<file path="src/rtl/reg_fifo_pkg.sv">
// Shared types for the register FIFO: the per-cycle operation code that
// drives the pointer and occupancy updates.
package reg_fifo_pkg;

   // One bit per accepted side: {push_ok, pop_ok}
   typedef enum logic [1:0] {
      OP_NONE = 2'b00,
      OP_POP  = 2'b01,
      OP_PUSH = 2'b10,
      OP_BOTH = 2'b11
   } fifo_op_e;

   function automatic fifo_op_e op_decode(input logic push_ok, input logic pop_ok);
      return fifo_op_e'({push_ok, pop_ok});
   endfunction

endpackage

</file>
<file path="src/rtl/reg_fifo_ctrl.sv">
// Control path of the register FIFO: accept decode, read/write pointers,
// occupancy counter and the full/empty flags derived from it.
module reg_fifo_ctrl
   import reg_fifo_pkg::*;
#(
   parameter int ADDR_WIDTH = 2
) (
   input  logic                  clk,
   input  logic                  reset,
   input  logic                  i_wr,
   input  logic                  i_rd,
   output logic                  o_push_ok,
   output logic                  o_pop_ok,
   output logic [ADDR_WIDTH-1:0] o_wptr,
   output logic [ADDR_WIDTH-1:0] o_rptr,
   output logic [ADDR_WIDTH:0]   o_count,
   output logic                  o_full,
   output logic                  o_empty
);

   localparam int                DEPTH_I = 1 << ADDR_WIDTH;
   localparam logic [ADDR_WIDTH:0] DEPTH = DEPTH_I[ADDR_WIDTH:0];

   logic [ADDR_WIDTH-1:0] r_wptr;
   logic [ADDR_WIDTH-1:0] r_rptr;
   logic [ADDR_WIDTH:0]   r_count;
   logic                  w_full;
   logic                  w_empty;
   logic                  w_push_ok;
   logic                  w_pop_ok;
   fifo_op_e              w_op;

   // Flags come from the registered count; pointers may be equal both when
   // empty and when full, so they cannot be used on their own.
   always_comb begin
      w_full    = (r_count == DEPTH);
      w_empty   = (r_count == '0);
      // A full FIFO still takes a write when the head leaves in the same cycle.
      w_push_ok = i_wr & (~w_full | i_rd);
      w_pop_ok  = i_rd & ~w_empty;
      w_op      = op_decode(w_push_ok, w_pop_ok);
   end

   // Pointer and occupancy update; pointers wrap by natural overflow.
   always_ff @(posedge clk) begin
      if (reset) begin
         r_wptr  <= '0;
         r_rptr  <= '0;
         r_count <= '0;
      end else begin
         if (w_push_ok) r_wptr <= r_wptr + ADDR_WIDTH'(1);
         if (w_pop_ok)  r_rptr <= r_rptr + ADDR_WIDTH'(1);
         case (w_op)
            OP_PUSH: r_count <= r_count + (ADDR_WIDTH+1)'(1);
            OP_POP:  r_count <= r_count - (ADDR_WIDTH+1)'(1);
            default: r_count <= r_count;
         endcase
      end
   end

   assign o_push_ok = w_push_ok;
   assign o_pop_ok  = w_pop_ok;
   assign o_wptr    = r_wptr;
   assign o_rptr    = r_rptr;
   assign o_count   = r_count;
   assign o_full    = w_full;
   assign o_empty   = w_empty;

endmodule

</file>
<file path="src/rtl/reg_fifo.sv">
// Register-based show-ahead FIFO in front of the pipeline register stage.
// Storage lives here; pointers and flags come from reg_fifo_ctrl.
module reg_fifo
   import reg_fifo_pkg::*;
#(
   parameter int DATA_WIDTH = 32,
   parameter int ADDR_WIDTH = 2
) (
   input  logic                  clk,
   input  logic                  reset,
   input  logic                  wr,
   input  logic [DATA_WIDTH-1:0] wdata,
   input  logic                  rd,
   output logic [DATA_WIDTH-1:0] rdata,
   output logic                  full,
   output logic                  empty,
   output logic [ADDR_WIDTH:0]   count
);

   localparam int DEPTH = 1 << ADDR_WIDTH;

   logic [DATA_WIDTH-1:0] r_mem [DEPTH];
   logic                  w_push_ok;
   logic                  w_pop_ok;
   logic [ADDR_WIDTH-1:0] w_wptr;
   logic [ADDR_WIDTH-1:0] w_rptr;

   reg_fifo_ctrl #(
      .ADDR_WIDTH (ADDR_WIDTH)
   ) u_ctrl (
      .clk       (clk),
      .reset     (reset),
      .i_wr      (wr),
      .i_rd      (rd),
      .o_push_ok (w_push_ok),
      .o_pop_ok  (w_pop_ok),
      .o_wptr    (w_wptr),
      .o_rptr    (w_rptr),
      .o_count   (count),
      .o_full    (full),
      .o_empty   (empty)
   );

   // Write-enabled register bank; contents survive reset, so a word read
   // while empty is stale and meaningless.
   always_ff @(posedge clk) begin
      if (!reset && w_push_ok) r_mem[w_wptr] <= wdata;
   end

   // Show-ahead read: head word straight from storage, no write bypass.
   always_comb begin
      rdata = r_mem[w_rptr];
   end

endmodule

</file>
<file path="config.mk">
export PLATFORM = ihp-sg13g2
export DESIGN_NAME = reg_fifo
export DESIGN_NICKNAME = d
export VERILOG_FILES = /design/src/rtl/reg_fifo_pkg.sv /design/src/rtl/reg_fifo_ctrl.sv /design/src/rtl/reg_fifo.sv
export SDC_FILE = /design/constraint.sdc
export NUM_CORES = 1
export LEC_CHECK = 0
export BUFFER_PORTS_ARGS = -buffer_cell sg13g2_buf_2
export CORE_UTILIZATION = 45
export CTS_CLUSTER_SIZE = 4
export DETAILED_ROUTE_END_ITERATION = 16
export PLACE_DENSITY = 0.69
export SLEW_MARGIN = 20
export SYNTH_ARGS = -nofsm -noshare
export SYNTH_HDL_FRONTEND = slang
export SYNTH_SLANG_ARGS = --single-unit
</file>
<file path="constraint.sdc">
create_clock -name clk -period 1.3 [get_ports clk]
set_input_delay 0.195 -clock clk [delete_from_list [all_inputs] [get_ports clk]]
set_output_delay 0.195 -clock clk [all_outputs]
set_load 0.005 [all_outputs]
</file>
---- Word level (Yosys, flattened, before mapping) ----
Memories as Yosys holds them, arrays and structs flattened. A register that Yosys moved wholly into a read port is not among the register bits.
Cells that the tools add are included.
cells by class
  add/subtract/negate cells ............... 4
  multiply operators ...................... 0
  divide/modulo/power cells ............... 0
  $lt $le $gt $ge ......................... 0
  eq/ne operators ......................... 3
  shift operators ......................... 0
  mux-type cells .......................... 5
  bitwise logic cells ..................... 5
  reduce and logical (&&, ||, !) cells .... 4
operators with widths
  kind                                                  count
  case mux 3 bit (2 select lines)                       1
  adder 2 x 1 -> 2 bit (second input constant)          2
  two-way mux 2 bit                                     2
  adder 3 x 1 -> 3 bit (second input constant)          1
  equality test 3 bit (second input constant)           1
  logical NOT 3 bit                                     1
  subtractor 3 x 1 -> 3 bit (second input constant)     1
  AND 1 bit                                             2
  equality test 2 x 1 -> 1 bit (second input constant)  1
  equality test 2 bit (second input constant)           1
  two-way mux 1 bit                                     2
  inverter 1 bit                                        2
  nonzero test 2 bit                                    1
  logical AND 1 bit                                     1
  logical NOT 1 bit                                     1
  bitwise OR 1 bit                                      1
word-level totals
  register bits after elaboration ......... 7
  latch bits .............................. 0
  memory bits (writable) .................. 128
  memory bits (read-only) ................. 0
  input bits .............................. 36
  logic and storage cells ................. 25
  memories kept ........................... 1
memory list
  name   words  width  rd ports  clocked after Yosys merged registers in  write ports  RTL line        RTL
  r_mem  4      32     1         1                                        1            reg_fifo.sv:22  logic [DATA_WIDTH-1:0] r_mem [DEPTH];

---- Depth between registers and ports, before layout ----
Gate-level depths: netlist of run 1.
  depth in word-level cells ............... 7
  gate-level depth with buffers ........... 8
  depth with buffers taken out ............ 4

---- Cells and area by module ----
A second synthesis of run 1 with hierarchy kept.
unflattened totals
  cell total of the unflattened synthesis .. 370
  area total of the unflattened synthesis .. 11,087.8 µm²
modules (own cells, without submodules)
  module         times used  cells each  area each (µm²)  seq. area each (µm²)
  reg_fifo       1           317         10,247.7         6,270.6
  reg_fifo_ctrl  1           53          840.1            342.9

---- Least setup slack after synthesis of run 1 ----
Ideal clock, no wire load.
  path kind ............................... reg2reg
  start point ............................. register u_ctrl.r_count[1] (netlist: u_ctrl.o_count[1])
  end point ............................... memory r_mem[0][0]
  setup time .............................. 122 ps
  arrival ................................. 1,131 ps
  data required time ...................... 1,178 ps
  path slack .............................. 48 ps
  stages on the path, launching flop included .. 8
  period minus slack after synthesis ...... 1,252 ps
  cell sequence ........................... dfrbpq_1 -> buf_16 -> or2_1 -> o21ai_1 -> buf_4 -> nor4_2 -> buf_8 -> mux2_1
between the ends
  cells in the longest elaborated chain, start to end .. 7
RTL lines
  item                                     RTL line             RTL
  start, declared                          reg_fifo_ctrl.sv:26  logic [ADDR_WIDTH:0] r_count;
  start signal, assigned                   reg_fifo_ctrl.sv:54  OP_PUSH: r_count <= r_count + (ADDR_WIDTH+1)'(1);
  start signal, assigned                   reg_fifo_ctrl.sv:55  OP_POP: r_count <= r_count - (ADDR_WIDTH+1)'(1);
  start signal, assigned                   reg_fifo_ctrl.sv:56  default: r_count <= r_count;
  equality test 3 bit                      reg_fifo_ctrl.sv:36  w_full = (r_count == DEPTH);
  inverter 1 bit                           reg_fifo_ctrl.sv:39  w_push_ok = i_wr & (~w_full | i_rd);
  bitwise OR 1 bit                         reg_fifo_ctrl.sv:39
  AND 1 bit                                reg_fifo_ctrl.sv:39
  logical AND 1 bit                        reg_fifo.sv:47       if (!reset && w_push_ok) r_mem[w_wptr] <= wdata;
  two-way mux 1 bit                        reg_fifo.sv:47
  two-way mux 1 bit (not written as such)  reg_fifo.sv:47
  end, declared                            reg_fifo.sv:22
Every way passes these cells.

==> reports/summary.md, run 1 <==
* **number of instances on the worst hold path** 2
* **Slew Limit Headroom** 89.9%
* **global-route wire length before repair** 28800 um
* **startpoint of the lowest-slack hold path** wdata[26]
* **Max H-tree Level** 5
* **overall power of the completed layout** 0.0143 W
* **type of origin of the critical path** register
* **failing checks** max-fanout violations
* **post-route fraction of the period consumed by the critical path** 99.5%
* **First-pass DRT Iterations** 4
* **vias** 3603
* **endpoint type of the worst setup path** primary output
* **type of the tightest min-delay check** in2reg
* **total routing usage reported by global routing** 6.98%
* **# setup viols final** 0
* **Starting Density** 45.8%
* **total congestion overflow after global routing** 0
* **die extent in x** 192 um
* **Post-Route Skew** 0.0137 ns
* **Critical R2R Capture** r_mem[2][28]
* **Antenna Cells** 0
* **crit-path max FO** 2
* **dpl hpwl** 13700 um
* **Tmin final** 1.29 ns
* **number of standard-cell rows in the floorplan** 41
* **filler cell count in the final layout** 1134
* **ratio of total power to cell area** 962 mW/mm2
* **FMAX** 773 MHz
* **vias in the first global route** 4102
* **number of cell instances on the worst register-to-register path** 7
* **net count reported at finish** 695
* **Clock Tree Buf Depth** 3
* **Placed Area** 0.0129 mm2
* **arrival time worst endpoint** 1.10 ns
* **initial antenna violation count** 0
* **RR Startpoint** u_ctrl.o_count[0]
* **Die Height** 192 um
* **CTS tree** done
* **pins over their fanout limit** 1
* **leading cell type in the layout, fill and taps excluded** sg13g2_tiehi
* **multi-input combinational cell area** 0.00399 mm2
* **clock sink count** 137
* **routed wire length** 18700 um
* **Final Wtd Congestion** 0.490
* **area added between synthesis and finish** 34.1%
* **number of nets still failing antenna checks after routing** 0
* **total leakage power** 721 nW
* **main flop type after synthesis** sg13g2_dfrbpq_1
* **final hold viol count** 0
* **DRC marker count from the first detailed-route iteration** 112
* **post-synthesis cell area** 0.0111 mm2
* **ports placed on the boundary** 73
* **actual slew at the worst max-slew pin** 0.254 ns
* **gate count after technology mapping** 370
* **number of CTS-inserted buffers** 49
* **FF+latch area** 0.00672 mm2
* **Total Die Area** 0.0370 mm2
* **Worst IR Drop VDD** 8150 uV
* **pin count of the biggest net entering global routing** 17
* **status** complete, but fails checks
* **required arrival time at the worst endpoint** 1.11 ns
* **mean area per synthesized cell** 30.1 um2
* **max cap viols** 0
* **endpoint with the worst hold slack** r_mem[2][26]
* **final standard cell area without fillers** 0.0149 mm2
* **fraction of final layout cells with drive strength greater than 1** 24.8%
* **later-pin clock latency in the skew report** 0.37 ns
* **number of I/O port buffers** 72
* **Via-to-Cell Ratio** 5.41
* **clock tree root driver cell** sg13g2_buf_8
* **top library cells by usage in the layout, fill and taps aside** sg13g2_tiehi (137), sg13g2_dfrbpq_1 (135), sg13g2_mux2_1 (126), sg13g2_buf_2 (78), sg13g2_buf_8 (50)
* **Seq/Total Area, Yosys** 60.3%
* **core area** 0.0243 mm2
* **unrepaired setup endpoints after global routing** true
* **R2R setup slack** 0.04 ns
* **Routed WL per cell** 28.0 um
* **YS warnings** 1
* **max-slew violation total from the final report** 0
* **remaining design rule violation count** 0
* **Seq cells post-synth** 137
* **count of inserted tapcells** 0
* **type of the setup path with the least slack** reg2out
* **count of cell types in the netlist** 31
* **Reg clk slew, reported paths** 0.03 ns
[area by class of cell]
| cell class | count | area share [%] |
|---|---|---|
| clock buffer | 49 | 10.1 |
| sequential | 137 | 45.0 |
| tie | 137 | 6.66 |
| timing repair buffer | 131 | 11.1 |
| inverter | 2 | 0.0730 |
| multi-input combinational | 201 | 26.7 |
| clock inverter | 9 | 0.328 |
[sequential cells by signal, summed over array words and instances, names as in the netlist, named ones only]
signal          count
u_ctrl.o_count      3
u_ctrl.o_wptr       2
r_mem             128
u_ctrl.o_rptr       2
[worst max-delay path by stage]
stage	start	end
floorplan	u_ctrl.o_count[1]	r_mem[0][0]
global placement	rd	r_mem[2][22]
detailed placement	rd	r_mem[2][21]
CTS	register	rdata[6]
global route	u_ctrl.o_count[0]	r_mem[0][6]
finish	register	rdata[24]
[critical path: stages, from the launching register on]
cell and delay, ns:
sg13g2_dfrbpq_2 0.19, sg13g2_buf_2 0.11, sg13g2_buf_8 0.09, sg13g2_mux4_1 0.25, sg13g2_buf_2 0.10
[stage by stage]
stage | worst slack, ns | TNS, ns | instances | util, % | hold WS, ns
2_1_floorplan | 0.0475 | 0 | 506 | - | 0.299
3_5_place_dp | -0.0431 | -1.05 | 588 | 53.2 | 0.309
6_report | 0.00636 | 0 | 666 | 61.3 | 0.0405
5_1_grt | -0.0300 | -0.366 | 666 | 61.3 | 0.00221
4_1_cts | -0.00828 | -0.0303 | 651 | 60.1 | 0.0205
3_3_place_gp | -0.0114 | -0.150 | 588 | 53.2 | 0.308
[timing repair]
action                     CTS  global route
hold endpoints to repair     0             5
hold buffers                 0             3
setup endpoints to repair   34           109
pin swaps                    1             4
setup buffers                5            12
gates resized for setup     11             9
[synthesized netlist by cell type (all sizes together), types with 3 or more instances]
cell type / instances / share of area, %
o21ai: 4 / 0.33
a21oi: 4 / 0.33
or3: 3 / 0.37
buf: 29 / 3.8
mux4: 32 / 11
mux2: 128 / 21
nor2: 6 / 0.39
dfrbpq: 137 / 60
nand2b: 4 / 0.37
nor2b: 3 / 0.24
[power by group]
group          switching, W  internal, W
Sequential         0.000382      0.00719
Clock               0.00152      0.00366
Combinational      0.000493      0.00110
Total               0.00240       0.0120
[routing by layer]
metal	wire length, um	global-route usage (%)	vias up
Metal5	0	0	-
Metal4	141	0.0723	0
Metal3	7920	11.3	33
Metal2	10600	17.2	1604
Metal1	-	-	1966
[logic make-up (layout without fill, tap and decap cells)]
kind of cell	after synthesis	after routing	synth area share, %
buffers and inverters	31	191	3.90
DFF	137	137	60.3
and+or+nand+nor	28	28	2.61
other	1	137	0.0652
muxes	160	160	31.9
xor gates and xnor gates	4	4	0.522
AOI/OAI and AO/OA	9	9	0.766
No activity file was read; power rests on OpenSTA's default activity.
==> run 2, diff against run 1 <==
==> constraint.sdc (replaced) <==
create_clock -name clk -period 1.3 [get_ports clk]
set_input_delay 0.195 -clock clk [delete_from_list [all_inputs] [get_ports clk]]
set_output_delay 0.195 -clock clk [all_outputs]
set_load 0.05 [all_outputs]
==> reports/summary.md, run 2 (synthesized netlist as in run 1, its figures left out) <==
* **number of nets still failing antenna checks after routing** 0, unchanged
* **FMAX** 760 MHz, was 773 MHz
* **endpoint type of the worst setup path** primary output, unchanged
* **count of inserted tapcells** 0, unchanged
* **core area** 0.0243 mm2, unchanged
* **Hold Slack** 0.0452 ns, was 0.0405 ns
* **max-slew violation total from the final report** 0, unchanged
* **die extent in x** 192 um, unchanged
* **ordered list of cells on the worst path** buf_8, buf_16, mux4_1, buf_8, was buf_2, buf_8, mux4_1, buf_2
* **R2R setup slack** 0.06 ns, was 0.04 ns
* **FF+latch area** 0.00672 mm2, about the same
* **total leakage power** 718 nW, was 721 nW
* **number of standard-cell rows in the floorplan** 41, unchanged
* **status** complete, but fails checks, unchanged
* **number of I/O port buffers** 72, unchanged
* **global-route wire length before repair** 28200 um, was 28800 um
* **routed length on Metal2** 10100 um, was 10600 um
* **post-route fraction of the period consumed by the critical path** 101%, was 99.5%
* **area added between synthesis and finish** 34.9%, was 34.1%
* **routed wire length** 18200 um, was 18700 um
* **required arrival time at the worst endpoint** 1.11 ns, about the same
* **Starting Density** 45.8%, unchanged
* **later-pin clock latency in the skew report** 0.36 ns, was 0.37 ns
* **Max H-tree Level** 5, unchanged
* **Die Height** 192 um, unchanged
* **crit path max-delay cell type** sg13g2_mux4_1, unchanged
* **crit-path max FO** 8, was 2
* **unrepaired setup endpoints after global routing** true, unchanged
* **max cap viols** 0, unchanged
* **final hold viol count** 0, unchanged
* **ratio of total power to cell area** 998 mW/mm2, was 962 mW/mm2
* **Post-Route Skew** 0.00704 ns, was 0.0137 ns
* **Worst IR Drop VDD** 7440 uV, was 8150 uV
* **Tmin final** 1.32 ns, was 1.29 ns
* **Total Die Area** 0.0370 mm2, unchanged
* **First-pass DRT Iterations** 4, unchanged
* **arrival time worst endpoint** 1.12 ns, was 1.10 ns
* **Highest Signal Layer** Metal5, was Metal4
* **total routing usage reported by global routing** 6.79%, was 6.98%
* **number of CTS-inserted buffers** 49, unchanged
* **type of the tightest min-delay check** in2reg, unchanged
* **clock tree root driver cell** sg13g2_buf_8, unchanged
* **failing checks** max-fanout violations, negative setup slack, was max-fanout violations
* **Largest Register** r_mem, unchanged
* **final sum of negative setup slack** -0.0308 ns, was 0 ns
* **# setup viols final** 2, was 0
* **longest individual stage delay on the worst path** 0.26 ns, was 0.25 ns
* **Cell Count Post-Placement** 586, was 588
* **slack of the critical path** -0.0158 ns, was 0.00636 ns
* **Reg clk slew, reported paths** 0.03 ns, about the same
* **filler cell count in the final layout** 1139, was 1134
* **vias in the first global route** 4079, was 4102
* **Via-to-Cell Ratio** 5.55, was 5.41
* **DRC marker count from the first detailed-route iteration** 112, unchanged
* **DR WL Metal4** 182 um, was 141 um
* **type of origin of the critical path** register, unchanged
* **Cell Count, Final, Fillers Out** 650, was 666
* **vias** 3609, was 3603
* **Final Wtd Congestion** 0.492, was 0.490
* **Slew Limit Headroom** 89.3%, was 89.9%
* **overall power of the completed layout** 0.0150 W, was 0.0143 W
* **pin count of the biggest net entering global routing** 17, unchanged
* **cell repeated most along the worst path** sg13g2_buf_8, was sg13g2_buf_2
* **wire length on Metal3** 7930 um, was 7920 um
* **CTS tree** done, unchanged
* **pins over their fanout limit** 1, unchanged
* **# hold bufs at CTS** 0, unchanged
* **top library cells by usage in the layout, fill and taps aside** sg13g2_tiehi (137), sg13g2_dfrbpq_1 (132), sg13g2_mux2_1 (126), sg13g2_buf_8 (62), sg13g2_buf_2 (43), was sg13g2_tiehi (137), sg13g2_dfrbpq_1 (135), sg13g2_mux2_1 (126), sg13g2_buf_2 (78), sg13g2_buf_8 (50)
* **fraction of final layout cells with drive strength greater than 1** 25.7%, was 24.8%
* **net count reported at finish** 679, was 695
* **actual slew at the worst max-slew pin** 0.268 ns, was 0.254 ns
* **max FFs per register** 128, unchanged
* **Top delay family on crit path** buffers and inverters, unchanged
* **multi-input combinational cell area** 0.00399 mm2, unchanged
* **combined buffer and inverter count along the critical path** 3, unchanged
* **total congestion overflow after global routing** 0, unchanged
* **Routed WL per cell** 28.1 um, was 28.0 um
* **dpl hpwl** 13300 um, was 13700 um
* **leading cell type in the layout, fill and taps excluded** sg13g2_tiehi, unchanged
* **remaining design rule violation count** 0, unchanged
* **Clock Tree Buf Depth** 3, unchanged
* **pre-CTS WS** -0.0644 ns, was -0.0431 ns
* **type of the setup path with the least slack** reg2out, unchanged
* **ports placed on the boundary** 73, unchanged
* **Antenna Cells** 0, unchanged
* **clock sink count** 137, unchanged
* **initial antenna violation count** 0, unchanged
-- run 2: changes by cell type in the layout (fill, tap and decap cells not counted), sizes merged --
cell / previous run / this run
buf: 177 / 164
dlygate4sd3: 3 / 0
-- run 2: through the flow --
step | area (um2) | utilization (%)
3_3_place_gp | 13000 | 53.5
5_1_grt | 15000 | 61.7
6_report | 15000 | 61.7
4_1_cts | 14900 | 61.4
3_5_place_dp | 13000 | 53.5
2_1_floorplan | 12100 | -
-- run 2: routing by layer --
| layer | up-vias | global-route usage, % |
|---|---|---|
| Metal3 | 38 | 10.9 |
| Metal1 | 1935 | - |
| Metal2 | 1634 | 16.8 |
| Metal5 | - | 0 |
| Metal4 | 2 | 0 |
-- run 2: report_power, final --
part	switching, W	internal (W)
registers	0.000384	0.00719
logic	0.000986	0.00125
clock network	0.00150	0.00366
-- run 2: timing repair --
action / CTS / global route
gates resized for setup: 39 / 8
setup buffers: 4 / 2
endpoints found under the setup margin: 41 / 102
pin swaps: 1 / 2
-- run 2: final cells by class --
cell class                 count  area share (%)
clock buffer                  49            10.0
clock inverter                 9           0.326
tie                          137            6.62
multi-input combinational    201            26.5
timing repair buffer         115            11.6
sequential                   137            44.8
inverter                       2          0.0725
-- run 2: final timing paths --
path                       end  depth (start not counted)              start
setup / recovery     rdata[16]                          4           register
hold / removal    r_mem[3][26]                          2          wdata[26]
setup reg to reg  r_mem[3][20]                          5  u_ctrl.o_count[0]
hold reg to reg   r_mem[3][23]                          1       r_mem[3][23]
==> run 3, diff against run 2 <==
- CORE_MARGIN: not set -> 30
- CORE_UTILIZATION: 45 -> 47
- PLACE_DENSITY: 0.69 -> 0.71
- SLEW_MARGIN: 20 -> not set
==> reports/summary.md, run 3 (synthesized netlist as in run 1, its figures left out) <==
* **count of inserted tapcells** 0, unchanged
* **core area** 0.0232 mm2, was 0.0243 mm2
* **Die Height** 214 um, was 192 um
* **top library cells by usage in the layout, fill and taps aside** sg13g2_tiehi (137), sg13g2_dfrbpq_1 (132), sg13g2_mux2_1 (126), sg13g2_buf_8 (59), sg13g2_buf_2 (51), was sg13g2_tiehi (137), sg13g2_dfrbpq_1 (132), sg13g2_mux2_1 (126), sg13g2_buf_8 (62), sg13g2_buf_2 (43)
* **Post-Route Skew** 0.00856 ns, was 0.00704 ns
* **type of the setup path with the least slack** reg2out, unchanged
* **Cell Count Post-Placement** 587, was 586
* **pre-CTS WS** -0.0595 ns, was -0.0644 ns
* **Routed WL per cell** 29.4 um, was 28.1 um
* **type of origin of the critical path** register, unchanged
* **Final Wtd Congestion** 0.510, was 0.492
* **total congestion overflow after global routing** 0, unchanged
* **number of CTS-inserted buffers** 49, unchanged
* **Antenna Cells** 0, unchanged
* **slack of the critical path** -0.0171 ns, was -0.0158 ns
* **leading cell type in the layout, fill and taps excluded** sg13g2_tiehi, unchanged
* **pin count of the biggest net entering global routing** 17, unchanged
* **fraction of final layout cells with drive strength greater than 1** 25.9%, was 25.7%
* **ratio of total power to cell area** 1010 mW/mm2, was 998 mW/mm2
* **startpoint of the lowest-slack hold path** wdata[7], was wdata[26]
* **clock sink count** 137, unchanged
* **global-route wire length before repair** 28900 um, was 28200 um
* **vias in the first global route** 4035, was 4079
* **vias** 3589, was 3609
* **area added between synthesis and finish** 34.3%, was 34.9%
* **max FFs per register** 128, unchanged
* **Via-to-Cell Ratio** 5.50, was 5.55
* **First-pass DRT Iterations** 4, unchanged
* **routed wire length** 19200 um, was 18200 um
* **actual slew at the worst max-slew pin** 0.179 ns, was 0.268 ns
* **Slew Limit Headroom** 92.9%, was 89.3%
* **failing checks** max-fanout violations, negative setup slack, unchanged
* **overall power of the completed layout** 0.0150 W, about the same
* **arrival time worst endpoint** 1.12 ns, about the same
* **pins over their fanout limit** 1, unchanged
* **Starting Density** 47.9%, was 45.8%
* **CTS tree** done, unchanged
* **final hold viol count** 0, unchanged
* **ports placed on the boundary** 73, unchanged
* **die extent in x** 214 um, was 192 um
* **number of I/O port buffers** 72, unchanged
* **FMAX** 759 MHz, was 760 MHz
* **DRC marker count from the first detailed-route iteration** 122, was 112
* **# setup viols final** 9, was 2
* **endpoint type of the worst setup path** primary output, unchanged
* **post-route fraction of the period consumed by the critical path** 101%, about the same
* **Max H-tree Level** 5, unchanged
* **number of standard-cell rows in the floorplan** 40, was 41
* **Clock Tree Buf Depth** 3, unchanged
* **number of nets still failing antenna checks after routing** 0, unchanged
* **max-slew violation total from the final report** 0, unchanged
* **later-pin clock latency in the skew report** 0.37 ns, was 0.36 ns
* **Tmin final** 1.32 ns, about the same
* **total leakage power** 663 nW, was 718 nW
* **initial antenna violation count** 0, unchanged
* **RR Startpoint** u_ctrl.o_count[2], was u_ctrl.o_count[0]
* **Cell Count, Final, Fillers Out** 653, was 650
* **Total Die Area** 0.0458 mm2, was 0.0370 mm2
* **remaining design rule violation count** 0, unchanged
* **net count reported at finish** 682, was 679
* **crit-path max FO** 6, was 8
* **required arrival time at the worst endpoint** 1.11 ns, about the same
* **max cap viols** 0, unchanged
* **Reg clk slew, reported paths** 0.03 ns, about the same
* **Largest Register** r_mem, unchanged
* **status** complete, but fails checks, unchanged
* **unrepaired setup endpoints after global routing** true, unchanged
* **type of the tightest min-delay check** in2reg, unchanged
* **clock tree root driver cell** sg13g2_buf_8, unchanged
* **# hold bufs at CTS** 0, unchanged
* **total routing usage reported by global routing** 5.71%, was 6.79%
* **Worst IR Drop VDD** 25600 uV, was 7440 uV
* **dpl hpwl** 14000 um, was 13300 um
run 3: cell count changes in the layout (fill, tap and decap cells not counted):
cell | before | now
sg13g2_buf_1 | 10 | 11
sg13g2_buf_16 | 20 | 19
sg13g2_buf_2 | 43 | 51
sg13g2_buf_4 | 29 | 27
sg13g2_buf_8 | 62 | 59
run 3: routing by layer:
| layer | GRT usage [%] | wire [um] | share of wire [%] | vias to the layer above |
|---|---|---|---|---|
| Metal3 | 9.14 | 8320 | 43 | 22 |
| Metal5 | 0 | 0 | 0 | - |
| Metal4 | 0 | 88 | 0.46 | 0 |
| Metal1 | - | - | - | 1939 |
| Metal2 | 14.2 | 10800 | 56 | 1628 |
run 3: power by group:
group          internal, W  switching, W
logic              0.00127       0.00100
clock network      0.00366       0.00152
registers          0.00719      0.000372
run 3: final timing paths:
kind / end / slack (ns) / depth (start not counted)
hold / removal: r_mem[3][7] / 0.04 / 2
setup / recovery: rdata[12] / -0.02 / 4
hold reg to reg: r_mem[0][20] / 0.31 / 1
setup reg to reg: r_mem[0][13] / 0.09 / 9
run 3: metrics by stage:
step                setup TNS, ns  cell area (um2)  hold WS, ns  util [%]
floorplan                   -1.25            12100        0.299         -
global placement                0            12900        0.308      55.4
detailed placement          -1.72            12900        0.310      55.4
CTS                        -0.444            14800       0.0174      63.8
global route                -1.18            14900     -0.00263      64.4
finish                    -0.0731            14900       0.0368      64.4
run 3: critical path, cell delays in order (launching register included):
cell and delay, ns:
sg13g2_dfrbpq_2 0.20, sg13g2_buf_8 0.10, sg13g2_buf_8 0.10, sg13g2_mux4_1 0.24, sg13g2_buf_4 0.12
run 3: layout make-up:
| class | count | area (um2) |
|---|---|---|
| flip-flops and latches | 137 | 6720 |
| clock buffers | 49 | 1500 |
| fillers | 999 | 8280 |
| tie cells | 137 | 994 |
| repair buffers | 118 | 1680 |
| clock inverters | 9 | 49.0 |
| inverters | 2 | 10.9 |
| multi-input cells | 201 | 3990 |
run 3: timing repair:
| item | CTS | global route |
|---|---|---|
| pin swaps | 3 | 3 |
| setup buffers | 3 | 5 |
| resized for setup | 50 | 13 |
| setup endpoints to repair | 69 | 101 |
